<file path="src/rtl/load_store_unit.sv">
`default_nettype none
// ===========================================================================
// load_store_unit : byte-wide memory sequencer for 8/16-bit big-endian loads/stores
// Revision: 1.0
// ===========================================================================
module load_store_unit #(
  parameter int ADDR_W = 7
) (
  input  logic              Clock,
  input  logic              Reset,
  input  logic              Start,
  input  logic              IsStore,
  input  logic              ByteMode,
  input  logic [15:0]       Address,
  input  logic [15:0]       WriteData,
  input  logic [7:0]        MemRdData,
  output logic [ADDR_W-1:0] MemAddr,
  output logic [7:0]        MemWrData,
  output logic              MemRead,
  output logic              MemWrite,
  output logic [15:0]       ReadData,
  output logic              Busy,
  output logic              Done,
  output logic              AddrError
);

  typedef enum logic [2:0] {
    S_IDLE   = 3'd0,
    S_ACC_HI = 3'd1,
    S_ACC_LO = 3'd2,
    S_FIN    = 3'd3,
    S_DONE   = 3'd4
  } state_t;

  state_t              state_q, state_d;
  logic                is_store_q, is_store_d;
  logic                byte_mode_q, byte_mode_d;
  logic                err_q, err_d;
  logic [ADDR_W-1:0]   addr_q, addr_d;
  logic [15:0]         wdata_q, wdata_d;
  logic [15:0]         rdata_q, rdata_d;
  logic                illegal;
  logic                rd_strobe, wr_strobe;

  // Out of range, or a halfword whose second byte would fall off the top.
  assign illegal = (|(Address >> ADDR_W)) ||
                   (!ByteMode && (Address[ADDR_W-1:0] == {ADDR_W{1'b1}}));

  always_comb begin
    state_d     = state_q;
    is_store_d  = is_store_q;
    byte_mode_d = byte_mode_q;
    err_d       = err_q;
    addr_d      = addr_q;
    wdata_d     = wdata_q;
    rdata_d     = rdata_q;
    case (state_q)
      S_IDLE: begin
        if (Start) begin
          is_store_d  = IsStore;
          byte_mode_d = ByteMode;
          addr_d      = Address[ADDR_W-1:0];
          wdata_d     = WriteData;
          err_d       = illegal;
          state_d     = illegal ? S_DONE : S_ACC_HI;
        end
      end
      S_ACC_HI: begin
        if (!byte_mode_q)    state_d = S_ACC_LO;
        else if (is_store_q) state_d = S_DONE;
        else                 state_d = S_FIN;
      end
      S_ACC_LO: begin
        if (is_store_q) begin
          state_d = S_DONE;
        end else begin
          rdata_d[15:8] = MemRdData;
          state_d       = S_FIN;
        end
      end
      S_FIN: begin
        rdata_d = byte_mode_q ? {8'h00, MemRdData} : {rdata_q[15:8], MemRdData};
        state_d = S_DONE;
      end
      S_DONE: begin
        err_d   = 1'b0;
        state_d = S_IDLE;
      end
      default: state_d = S_IDLE;
    endcase
  end

  always_ff @(posedge Clock) begin
    if (Reset) begin
      state_q     <= S_IDLE;
      is_store_q  <= 1'b0;
      byte_mode_q <= 1'b0;
      err_q       <= 1'b0;
      addr_q      <= '0;
      wdata_q     <= '0;
      rdata_q     <= '0;
    end else begin
      state_q     <= state_d;
      is_store_q  <= is_store_d;
      byte_mode_q <= byte_mode_d;
      err_q       <= err_d;
      addr_q      <= addr_d;
      wdata_q     <= wdata_d;
      rdata_q     <= rdata_d;
    end
  end

  always_comb begin
    MemAddr   = '0;
    MemWrData = 8'h00;
    rd_strobe = 1'b0;
    wr_strobe = 1'b0;
    Busy      = (state_q != S_IDLE);
    Done      = (state_q == S_DONE);
    AddrError = (state_q == S_DONE) && err_q;
    case (state_q)
      S_ACC_HI: begin
        MemAddr   = addr_q;
        rd_strobe = !is_store_q;
        wr_strobe = is_store_q;
        if (is_store_q) MemWrData = byte_mode_q ? wdata_q[7:0] : wdata_q[15:8];
      end
      S_ACC_LO: begin
        MemAddr   = addr_q + {{(ADDR_W-1){1'b0}}, 1'b1};
        rd_strobe = !is_store_q;
        wr_strobe = is_store_q;
        if (is_store_q) MemWrData = wdata_q[7:0];
      end
      default: ;
    endcase
  end

  // Strobes are masked by Reset so an abandoned access never lands on the reset edge.
  assign MemRead  = rd_strobe && !Reset;
  assign MemWrite = wr_strobe && !Reset;
  assign ReadData = rdata_q;

endmodule
`default_nettype wire

</file>
<file path="config.mk">
export PLATFORM = ihp-sg13g2
export DESIGN_NAME = load_store_unit
export DESIGN_NICKNAME = d
export VERILOG_FILES = /design/src/rtl/load_store_unit.sv
export SDC_FILE = /design/constraint.sdc
export NUM_CORES = 1
export LEC_CHECK = 0
export BUFFER_PORTS_ARGS = -buffer_cell sg13g2_buf_2
export CORE_UTILIZATION = 48
export CTS_CLUSTER_DIAMETER = 150
export DETAILED_ROUTE_END_ITERATION = 8
export PLACE_DENSITY_LB_ADDON = 0.12
export SKIP_CTS_REPAIR_TIMING = 1
export SLEW_MARGIN = 40
export SYNTH_ARGS = -nofsm -noshare
export SYNTH_HDL_FRONTEND = slang
export SYNTH_SLANG_ARGS = --single-unit
</file>
<file path="constraint.sdc">
create_clock -name Clock -period 0.98 [get_ports Clock]
set_input_delay 0 -clock Clock [delete_from_list [all_inputs] [get_ports Clock]]
set_output_delay 0 -clock Clock [all_outputs]
set_load 0.03 [all_outputs]
</file>
==> summary.txt, run 1 <==
Setup path
  • Reg2reg end: ReadData[11]
  • CP startpoint kind: flop
  • Worst Path Required: 0.98 ns
  • R2r setup slk: -0.07 ns
  • Nature of the critical path endpoint: output port
  • Critical path class: reg -> out
  • Critical path peak fanout: 6
  • Arr. time, crit path: about 1.2 ns
  • Reg2Reg Depth: 6
  • R2r startpoint: state_q[1]

Global routing
  • Initial antenna violation count: 0
  • Global Route Usage Sum: under 10%
  • Total grt overflow: 0
  • Largest net degree at the start of global routing: 9
  • Vias in the first global route: around 2.4k
  • First-pass GRT wire length: 14670 um

Clock tree
  • Worst skew pair latency: 0.23 ns
  • CTS clk-pin slew, worst paths: about 0.050 ns
  • H-tree depth: 3
  • Root buf cell: buf_4
  • CTS tree: done
  • Number of buffers created by CTS: 9
  • Clk sinks: 45
  • Longest Clk Path Bufs: 2

Synthesis
  • Post-synth top area share: between 40% and 50%
  • Sequential-to-total area share from yosys stat: about half
  • Average cell area after synthesis: 15.99 um^2
  • Ys flop type: dfrbpq_1
  • Post-synth cell types: 32
  • Largest family of logic cells by synthesized area: simple AND/OR/NAND/NOR gates
  • Area leader, netlist: dfrbpq_1
  • Synth Instances: around 280
  • Simple-gate area share of the yosys netlist: 27.51%
  • Complex-gate fraction of the synthesized area: roughly 14%
  • Mux contribution to synthesized area: less than 1%
  • XOR/XNOR Fraction of Synth Area: less than 1%
  • Synth Register Bits: between 40 and 50
  • Yosys warns: 1
  • Post-synth design cell area: approximately 0.0045 mm^2
  • Top cells by area, synth: dfrbpq_1, a21oi_1, nand2_1

Die
  • Ports: slightly above 80
  • Initial core utilization: 49.63%
  • Die X: around 130 um
  • Core Region: between 0.009 and 0.01 mm^2
  • Core Rows: 25
  • Die area: approximately 0.017 mm^2
  • Die height: roughly 130 um
  • Tap cells: 0

Detailed routing
  • Wire per inst: 21.12 um
  • Vias: ~2.5k
  • TritonRoute pass-1 iters: 4
  • Drt via density: around 5.2
  • WL final: just over 10000 um
  • ANT nets after route: 0
  • Drt drc: 0
  • Detailed Route Iter0 Violations: 109

Cells and area
  • Layout Nets: ~530
  • Most frequent cells in the layout: buf_2, nand2_1, tiehi
  • Area growth syn-to-layout: 49.60%
  • Ant. Diodes: 0
  • Most common cell after layout, fill and taps aside: buf_2
  • Layout cell share with drive strength beyond 1: between 30% and 40%
  • Design area: slightly below 0.007 mm^2

Timing
  • Final setup TNS: -3.206 ns
  • Final worst path period share: 119.1%
  • Relative slew margins: ~92%
  • Worst-Margin Slew: 0.2065 ns
  • Max-fanout violation count: 0
  • Unrepaired setup endpoints after global routing: true
  • Final setup fails: 47
  • Peak Freq: 856.4 MHz
  • Setup ws final: -0.1877 ns
  • Tmin final: about 1.2 ns
  • Slew Limit Fails: 0
  • Final Skew: roughly 0.0074 ns
  • Final hold violation count: 0

Power
  • Clock power frac: 20.3%
  • Sw frac: 16.99%
  • Combinational power share: approximately 12%
  • Sequential share of power: 68.2%
  • Leakage: ~200 nW
  • Power, Total: about 3.8 mW
  • Pwr dens: 560.9 mW/mm^2
  • Switch Pwr: 0.6452 mW
  • Max VDD drop: slightly above 7 mV
  • Internal power: 3.152 mW

Worst hold path
  • Hold Path Cell Cnt: 4
  • Worst Hold Path EP: err_q
  • Worst Hold Class: in -> reg
  • Hold_sp: Start

Placement
  • Placed inst area: ~0.0057 mm^2
  • Gpl congestion: around 0.53
  • Dpl hpwl: around 7700 um
  • Input/output buffers: 80
  • Place WS: -0.04330 ns

Job
  • MaxCap Viol Count: 0

Status
  • Failing checks: setup timing
  • Outcome: finished, violations left
==> worst max path at each step <==
stage / from / to / slack [ns]
CTS: state_q[0] / MemAddr[1] / -0.25
global placement: state_q[1] / ReadData[14] / 0.01
finish: state_q[0] / MemAddr[4] / -0.19
floorplan: state_q[0] / MemWrite / 0.06
detailed placement: state_q[1] / ReadData[9] / -0.04
global route: state_q[0] / MemAddr[4] / -0.28
==> cell usage after synthesis (2+ instances only) <==
| master | n |
|---|---|
| and2_1 | 5 |
| nor3_2 | 2 |
| buf_16 | 3 |
| and4_1 | 3 |
| nor4_1 | 4 |
| nand4_1 | 2 |
| nand3b_1 | 4 |
| nand2_2 | 22 |
| nor2_1 | 10 |
| or2_1 | 2 |
| buf_2 | 4 |
| nand3_1 | 9 |
| a22oi_1 | 11 |
| o21ai_1 | 9 |
| buf_1 | 6 |
| inv_1 | 11 |
| buf_8 | 3 |
| and3_1 | 2 |
| dfrbpq_1 | 45 |
| nand2b_1 | 14 |
| nand2_1 | 50 |
| a21oi_1 | 46 |
| buf_4 | 3 |
| nor2b_1 | 3 |
| nor3_1 | 3 |
==> sequential cells by signal, summed over array words and instances (netlist names) <==
register / flops
state_q: 3
ReadData: 16
wdata_q: 16
addr_q: 7
err_q: 1
byte_mode_q: 1
is_store_q: 1
==> kinds of logic (layout without fill, tap and decap cells) <==
| group | Yosys count | after routing |
|---|---|---|
| flops | 45 | 45 |
| buf+inv | 30 | 185 |
| xor+xnor | 1 | 1 |
| other cells | 1 | 45 |
| simple gates | 137 | 137 |
| compound gates | 68 | 68 |
| mux | 1 | 1 |
==> stage by stage <==
step	cells	hold WS, ns	util [%]
floorplan	327	0.09887	-
CTS	438	-0.07641	64.08
finish	482	0.04263	74.25
global route	482	0.04508	74.25
global placement	426	0.1686	62.47
detailed placement	426	0.1706	62.47
==> per-layer routing <==
metal,wire length [um],up-vias,track usage (%)
Metal4,260,0,0
Metal1,-,1342,-
Metal5,0,-,0
Metal2,6064,1091,20.30
Metal3,3856,59,10.90
==> power groups by stage <==
stage                     clock network (mW)  logic [mW]  registers [mW]
final                                  0.772       0.436            2.59
after global routing                   0.861       0.476            2.59
after CTS                              0.786       0.320            2.59
after detailed placement                   0       0.319            2.62
after global placement                     0       0.315            2.62
after floorplan                            0       0.185            2.61
==> cell type report <==
cell class                 instances  area [um^2]
fill                             430         2348
multi-input combinational        207         1969
sequential                        45         2212
tie                               45        326.6
inverter                          11        61.69
clock inverter                     3        16.33
timing repair buffer             162         2054
clock buffer                       9        130.6
==> critical path: stages (launching register included) <==
cell      delay (ns)
dfrbpq_2        0.21
buf_8           0.08
nand2b_2        0.15
buf_8           0.11
o21ai_1         0.09
a22oi_1         0.10
nor2_1          0.07
buf_2           0.12
No activity file was read; power rests on OpenSTA's default activity.
==> run 2, diff against run 1 <==
--- a/config.mk
+++ b/config.mk
@@ -6,6 +6,8 @@
 export NUM_CORES = 1
 export LEC_CHECK = 0
 export BUFFER_PORTS_ARGS = -buffer_cell sg13g2_buf_2
+export CORE_ASPECT_RATIO = 1.2
+export CORE_MARGIN = 25
 export CORE_UTILIZATION = 48
 export CTS_CLUSTER_DIAMETER = 150
 export DETAILED_ROUTE_END_ITERATION = 8
==> run 2 against run 1 <==
The run still ends with setup timing unresolved. Clock power increased by 2%. Non-clock buffer count increased by 8. Die area increased by 24%. Clock skew about the same. Fmax increased by 1.2%. Critical path type unchanged. Worst setup slack improved by 0.014 ns. Routed wire length increased by 16%. First-iteration DRC count increased by 54%. Combinational power increased by 4.8%.
==> summary.txt, run 2 (synthesis results as in run 1) <==
Cells and area
  • Layout cell share with drive strength beyond 1: 39.80% (was 32.37%)
  • Layout Nets: 534 (was 526)
  • Design area: 0.006962 mm^2 (was 0.006770 mm^2)
  • Most common cell after layout, fill and taps aside: buf_2 (unchanged)
  • Most frequent cells in the layout: buf_2, tiehi, nand2_2 (was buf_2, nand2_1, tiehi)
  • Ant. Diodes: 0 (unchanged)
  • Area growth syn-to-layout: 53.85% (was 49.60%)
  • Finished Core Util: 77.66% (was 74.25%)

Detailed routing
  • TritonRoute pass-1 iters: 4 (unchanged)
  • WL final: 11810 um (was 10180 um)
  • Detailed Route Iter0 Violations: 168 (was 109)
  • Vias: 2610 (was 2492)
  • Wire per inst: 24.11 um (was 21.12 um)
  • Drt drc: 0 (unchanged)
  • Drt via density: 5.327 (was 5.170)
  • ANT nets after route: 0 (unchanged)

Die
  • Core Region: 0.008965 mm^2 (was 0.009117 mm^2)
  • Die X: 138.6 um (was 132.1 um)
  • Die area: 0.02168 mm^2 (was 0.01745 mm^2)
  • Core Rows: 27 (was 25)
  • Tap cells: 0 (unchanged)
  • Initial core utilization: 50.48% (was 49.63%)
  • Ports: 81 (unchanged)
  • Die height: 156.4 um (was 132.1 um)

Setup path
  • Buffers & Inverters on Critical Path: 4 (was 3)
  • Reg2Reg Depth: 7 (was 6)
  • Most used cell, CP: buf_8 (unchanged)
  • Critical path class: reg -> out (unchanged)
  • Nature of the critical path endpoint: output port (unchanged)
  • Crit path launch: state_q[0] (unchanged)
  • Arr. time, crit path: 1.15 ns (was 1.17 ns)
  • Worst path top cell family by delay: buffers and inverters (unchanged)
  • Crit. path cell count: 7 (unchanged)
  • R2r setup slk: -0.03 ns (was -0.07 ns)
  • Worst Path Required: 0.98 ns (about the same)
  • Critical path peak fanout: 8 (was 6)
  • Crit-path cells: buf_8 -> nand3b_1 -> a21oi_2 -> buf_8 -> a22oi_1 -> inv_1 -> buf_8 (was buf_8 -> nand2b_2 -> buf_8 -> o21ai_1 -> a22oi_1 -> nor2_1 -> buf_2)
  • Worst path max stage delay: 0.22 ns (was 0.21 ns)
  • R2r startpoint: state_q[0] (was state_q[1])
  • End of the critical path: MemWrData[5] (was MemAddr[4])
  • Reg2reg end: wdata_q[9] (was ReadData[11])
  • CP startpoint kind: flop (unchanged)
  • Crit-path slowest cell: dfrbpq_2 (unchanged)

Power
  • Clock power frac: 20.5% (was 20.3%)
  • Power, Total: 3.838 mW (was 3.797 mW)
  • Combinational power share: 11.9% (was 11.5%)
  • Sequential share of power: 67.6% (was 68.2%)
  • Switch Pwr: 0.6888 mW (was 0.6452 mW)
  • Leakage: 185.0 nW (was 200.4 nW)
  • Sw frac: 17.95% (was 16.99%)
  • Internal power: 3.149 mW (was 3.152 mW)
  • Pwr dens: 551.2 mW/mm^2 (was 560.9 mW/mm^2)
  • Max VDD drop: 6.599 mV (was 7.253 mV)

Clock tree
  • Worst skew pair latency: 0.24 ns (was 0.23 ns)
  • CTS tree: done (unchanged)
  • Number of buffers created by CTS: 9 (unchanged)
  • CTS clk-pin slew, worst paths: 0.05 ns (about the same)
  • Longest Clk Path Bufs: 2 (unchanged)
  • H-tree depth: 3 (unchanged)
  • Root buf cell: buf_4 (unchanged)
  • Clk sinks: 45 (unchanged)

Status
  • Outcome: finished, violations left (unchanged)
  • Failing checks: setup timing (unchanged)

Timing
  • Relative slew margins: 91.32% (was 91.76%)
  • Slew Limit Fails: 0 (unchanged)
  • Unrepaired setup endpoints after global routing: true (unchanged)
  • Peak Freq: 867.0 MHz (was 856.4 MHz)
  • Final Skew: 0.007676 ns (was 0.007436 ns)
  • Final setup fails: 27 (was 47)
  • Final worst path period share: 117.7% (was 119.1%)
  • Setup ws final: -0.1734 ns (was -0.1877 ns)
  • Hold WS: 0.02364 ns (was 0.04263 ns)
  • Tmin final: 1.153 ns (was 1.168 ns)
  • Worst-Margin Slew: 0.2178 ns (was 0.2065 ns)
  • Final hold violation count: 0 (unchanged)
  • Max-fanout violation count: 0 (unchanged)

Global routing
  • Largest net degree at the start of global routing: 9 (unchanged)
  • Global Route Usage Sum: 6.533% (was 7.496%)
  • Vias in the first global route: 2467 (was 2377)
  • First-pass GRT wire length: 15870 um (was 14670 um)
  • Initial antenna violation count: 0 (unchanged)
  • Total grt overflow: 0 (unchanged)

Job
  • MaxCap Viol Count: 0 (unchanged)

Placement
  • Gpl congestion: 0.5317 (was 0.5316)
  • Placed inst area: 0.005607 mm^2 (was 0.005695 mm^2)
  • Dpl hpwl: 8295 um (was 7664 um)
  • Input/output buffers: 80 (unchanged)

Worst hold path
  • Worst Hold Class: in -> reg (unchanged)
-- run 2: changes by cell type in the layout (fill, tap and decap cells not counted), sizes merged --
| cell | previous run | this run |
|---|---|---|
| buf | 138 | 146 |
-- run 2: how the worst min path moves through the flow --
stage	startpoint	endpoint	slack, ns	cells past startpoint
floorplan	Address[0]	addr_q[0]	0.1	2
CTS	WriteData[1]	wdata_q[1]	-0.08	3
finish	Reset	err_q	0.02	4
global placement	WriteData[7]	wdata_q[7]	0.17	3
detailed placement	WriteData[1]	wdata_q[1]	0.17	3
global route	Reset	state_q[2]	0.03	4
-- run 2: layout make-up --
type                            count  area (um^2)
Timing Repair Buffer              170         2045
Tie cell                           45        326.6
Sequential cell                    45         2212
Clock inverter                      3        16.33
Fill cell                         381         2003
Multi-Input combinational cell    207         2172
Clock buffer                        9        130.6
Inverter                           11        59.88
-- run 2: power groups by stage --
stage	clock [mW]	sequential [mW]	combinational [mW]
5_1_grt	0.857	2.60	0.496
6_report	0.785	2.60	0.457
4_1_cts	0.794	2.59	0.282
3_3_place_gp	0	2.62	0.275
2_1_floorplan	0	2.61	0.185
3_5_place_dp	0	2.62	0.281
-- run 2: metrics by stage --
stage	setup slack [ns]	TNS (ns)	std cells
final	-0.1734	-2.214	490
after global routing	-0.2773	-5.481	490
after CTS	-0.2932	-4.298	440
after detailed placement	-0.03809	-0.1898	428
after global placement	0.007824	0	428
after floorplan	0.05874	0	327
-- run 2: worst register-to-register path, delay by kind of cell, from the launching register on --
family / cells / stage delay [ns]
flip-flops: 1 / 0.21
AO/OA/AOI/OAI: 1 / 0.06
buffers and inverters: 3 / 0.32
AND/OR/NAND/NOR: 3 / 0.30
-- run 2: layer usage --
metal   wire length (um)  global-route usage [%]  share of wire (%)
Metal5                 5                       0              0.042
Metal4               372                       0                3.1
Metal3              4547                   9.218                 38
Metal2              6888                   18.06                 58
==> run 3, diff against run 2 <==
--- a/config.mk
+++ b/config.mk
@@ -11,7 +11,7 @@
 export CORE_UTILIZATION = 48
 export CTS_CLUSTER_DIAMETER = 150
 export DETAILED_ROUTE_END_ITERATION = 8
-export PLACE_DENSITY_LB_ADDON = 0.12
+export PLACE_DENSITY = 0.84
 export SKIP_CTS_REPAIR_TIMING = 1
 export SLEW_MARGIN = 40
 export SYNTH_ARGS = -nofsm -noshare
==> run 3 against run 2 <==
The flow still finishes with violations (setup timing). Clock-buffer cell count is the same. Clock skew shrank 0.0025 ns. Routed wire length up 6.7%. Design area is 2.1% higher. Critical endpoint is now MemWrData[7]. Global-route usage shrank 0.14 points. Worst setup slack gained 0.028 ns.
==> summary.txt, run 3 (synthesis results as in run 1) <==
Detailed routing
  • Vias: 2697 (was 2610)
  • WL final: 12610 um (was 11810 um)
  • Drt via density: 5.448 (was 5.327)
  • Drt drc: 0 (unchanged)
  • Detailed Route Iter0 Violations: 166 (was 168)
  • Wire per inst: 25.47 um (was 24.11 um)
  • ANT nets after route: 0 (unchanged)
  • TritonRoute pass-1 iters: 4 (unchanged)

Cells and area
  • # fillers: 349 (was 381)
  • Most frequent cells in the layout: buf_2, tiehi, dfrbpq_1 (was buf_2, tiehi, nand2_2)
  • Ant. Diodes: 0 (unchanged)
  • Layout Nets: 539 (was 534)
  • Layout cell share with drive strength beyond 1: 41.01% (was 39.80%)
  • Design area: 0.007105 mm^2 (was 0.006962 mm^2)
  • Most common cell after layout, fill and taps aside: buf_2 (unchanged)
  • Area growth syn-to-layout: 57.02% (was 53.85%)
  • Non-filler instance count after layout: 495 (was 490)
  • Finished Core Util: 79.26% (was 77.66%)

Setup path
  • Reg2Reg Depth: 6 (was 7)
  • Arr. time, crit path: 1.13 ns (was 1.15 ns)
  • Nature of the critical path endpoint: output port (unchanged)
  • R2r setup slk: -0.10 ns (was -0.03 ns)
  • Critical path peak fanout: 8 (unchanged)
  • CP startpoint kind: flop (unchanged)
  • Worst Path Required: 0.98 ns (about the same)
  • Critical path class: reg -> out (unchanged)

Power
  • Sw frac: 17.35% (was 17.95%)
  • Switch Pwr: 0.6661 mW (was 0.6888 mW)
  • Max VDD drop: 6.232 mV (was 6.599 mV)
  • Power, Total: 3.839 mW (was 3.838 mW)
  • Combinational power share: 12.8% (was 11.9%)
  • Leakage: 184.7 nW (was 185.0 nW)
  • Pwr dens: 540.3 mW/mm^2 (was 551.2 mW/mm^2)
  • Sequential share of power: 67.7% (was 67.6%)
  • Clock power frac: 19.5% (was 20.5%)
  • Internal power: 3.172 mW (was 3.149 mW)

Placement
  • Gpl congestion: 0.5266 (was 0.5317)
  • Place WS: -0.002798 ns (was -0.03809 ns)
  • Input/output buffers: 80 (unchanged)
  • Placed inst area: 0.005666 mm^2 (was 0.005607 mm^2)
  • Post-placement cell count: 429 (was 428)
  • Dpl hpwl: 8502 um (was 8295 um)

Job
  • MaxCap Viol Count: 0 (unchanged)

Clock tree
  • CTS tree: done (unchanged)
  • Root buf cell: buf_4 (unchanged)
  • Longest Clk Path Bufs: 2 (unchanged)
  • CTS clk-pin slew, worst paths: 0.05 ns (about the same)
  • H-tree depth: 3 (unchanged)
  • Worst skew pair latency: 0.23 ns (was 0.24 ns)
  • Clk sinks: 45 (unchanged)
  • Number of buffers created by CTS: 9 (unchanged)

Die
  • Tap cells: 0 (unchanged)
  • Core Rows: 27 (unchanged)
  • Die area: 0.02168 mm^2 (unchanged)
  • Initial core utilization: 50.48% (unchanged)
  • Die X: 138.6 um (unchanged)
  • Core Region: 0.008965 mm^2 (unchanged)
  • Die height: 156.4 um (unchanged)
  • Ports: 81 (unchanged)

Global routing
  • Global Route Usage Sum: 6.390% (was 6.533%)
  • Metal4 usage: 0% (unchanged)
  • Routing usage on Metal3: 8.993% (was 9.218%)
  • Vias in the first global route: 2397 (was 2467)
  • Initial antenna violation count: 0 (unchanged)
  • Largest net degree at the start of global routing: 9 (unchanged)
  • First-pass GRT wire length: 15340 um (was 15870 um)
  • Busiest grt layer: Metal2 (unchanged)
  • Total grt overflow: 0 (unchanged)
  • Metal2 Track Usage GR: 17.69% (was 18.06%)

Timing
  • Final setup TNS: -3.317 ns (was -2.214 ns)
  • Slew Limit Fails: 0 (unchanged)
  • Peak Freq: 888.7 MHz (was 867.0 MHz)
  • Final hold violation count: 0 (unchanged)
  • Max-fanout violation count: 0 (unchanged)
  • Final Skew: 0.005163 ns (was 0.007676 ns)
  • Relative slew margins: 90.62% (was 91.32%)
  • Final worst path period share: 114.8% (was 117.7%)
  • Tmin final: 1.125 ns (was 1.153 ns)
  • Final setup fails: 52 (was 27)
  • Hold WS: 0.06167 ns (was 0.02364 ns)
  • Worst-Margin Slew: 0.2351 ns (was 0.2178 ns)
  • Setup ws final: -0.1452 ns (was -0.1734 ns)
  • Unrepaired setup endpoints after global routing: true (unchanged)

Status
  • Failing checks: setup timing (unchanged)
  • Outcome: finished, violations left (unchanged)

Worst hold path
  • Worst Hold Class: in -> reg (unchanged)
  • Hold Path Cell Cnt: 3 (was 4)
## run 3: final timing paths
check	startpoint	to
setup / recovery	state_q[1]	MemWrData[7]
hold / removal	Reset	err_q
setup reg to reg	state_q[1]	ReadData[10]
hold reg to reg	wdata_q[13]	wdata_q[13]
## run 3: metal layers
metal	vias to the layer above	part of all wire [%]	wire (um)
Metal5	-	0	0
Metal4	0	5.0	633
Metal3	81	36	4526
Metal2	1250	59	7448
Metal1	1366	-	-
## run 3: area by class of cell
| class | instances | area [um^2] | share of cell area, % |
|---|---|---|---|
| Tie cell | 45 | 326.6 | 4.597 |
| Clock inverter | 3 | 16.33 | 0.2298 |
| Clock buffer | 9 | 130.6 | 1.839 |
| Multi-Input combinational cell | 207 | 2185 | 30.75 |
| Inverter | 11 | 61.69 | 0.8682 |
| Sequential cell | 45 | 2214 | 31.15 |
| Timing Repair Buffer | 175 | 2172 | 30.57 |
## run 3: power groups by stage
| stage | Sequential (mW) | Clock [mW] | Combinational [mW] |
|---|---|---|---|
| global route | 2.60 | 0.832 | 0.526 |
| detailed placement | 2.62 | 0 | 0.290 |
| floorplan | 2.61 | 0 | 0.185 |
| finish | 2.60 | 0.749 | 0.491 |
| CTS | 2.59 | 0.761 | 0.291 |
| global placement | 2.62 | 0 | 0.280 |
## run 3: worst max-delay path: stages, from the launching register on
cell      delay (ns)
dfrbpq_2        0.22
buf_2           0.09
nand2b_1        0.11
nor3_2          0.13
buf_8           0.12
a22oi_1         0.07
inv_1           0.07
buf_8           0.09
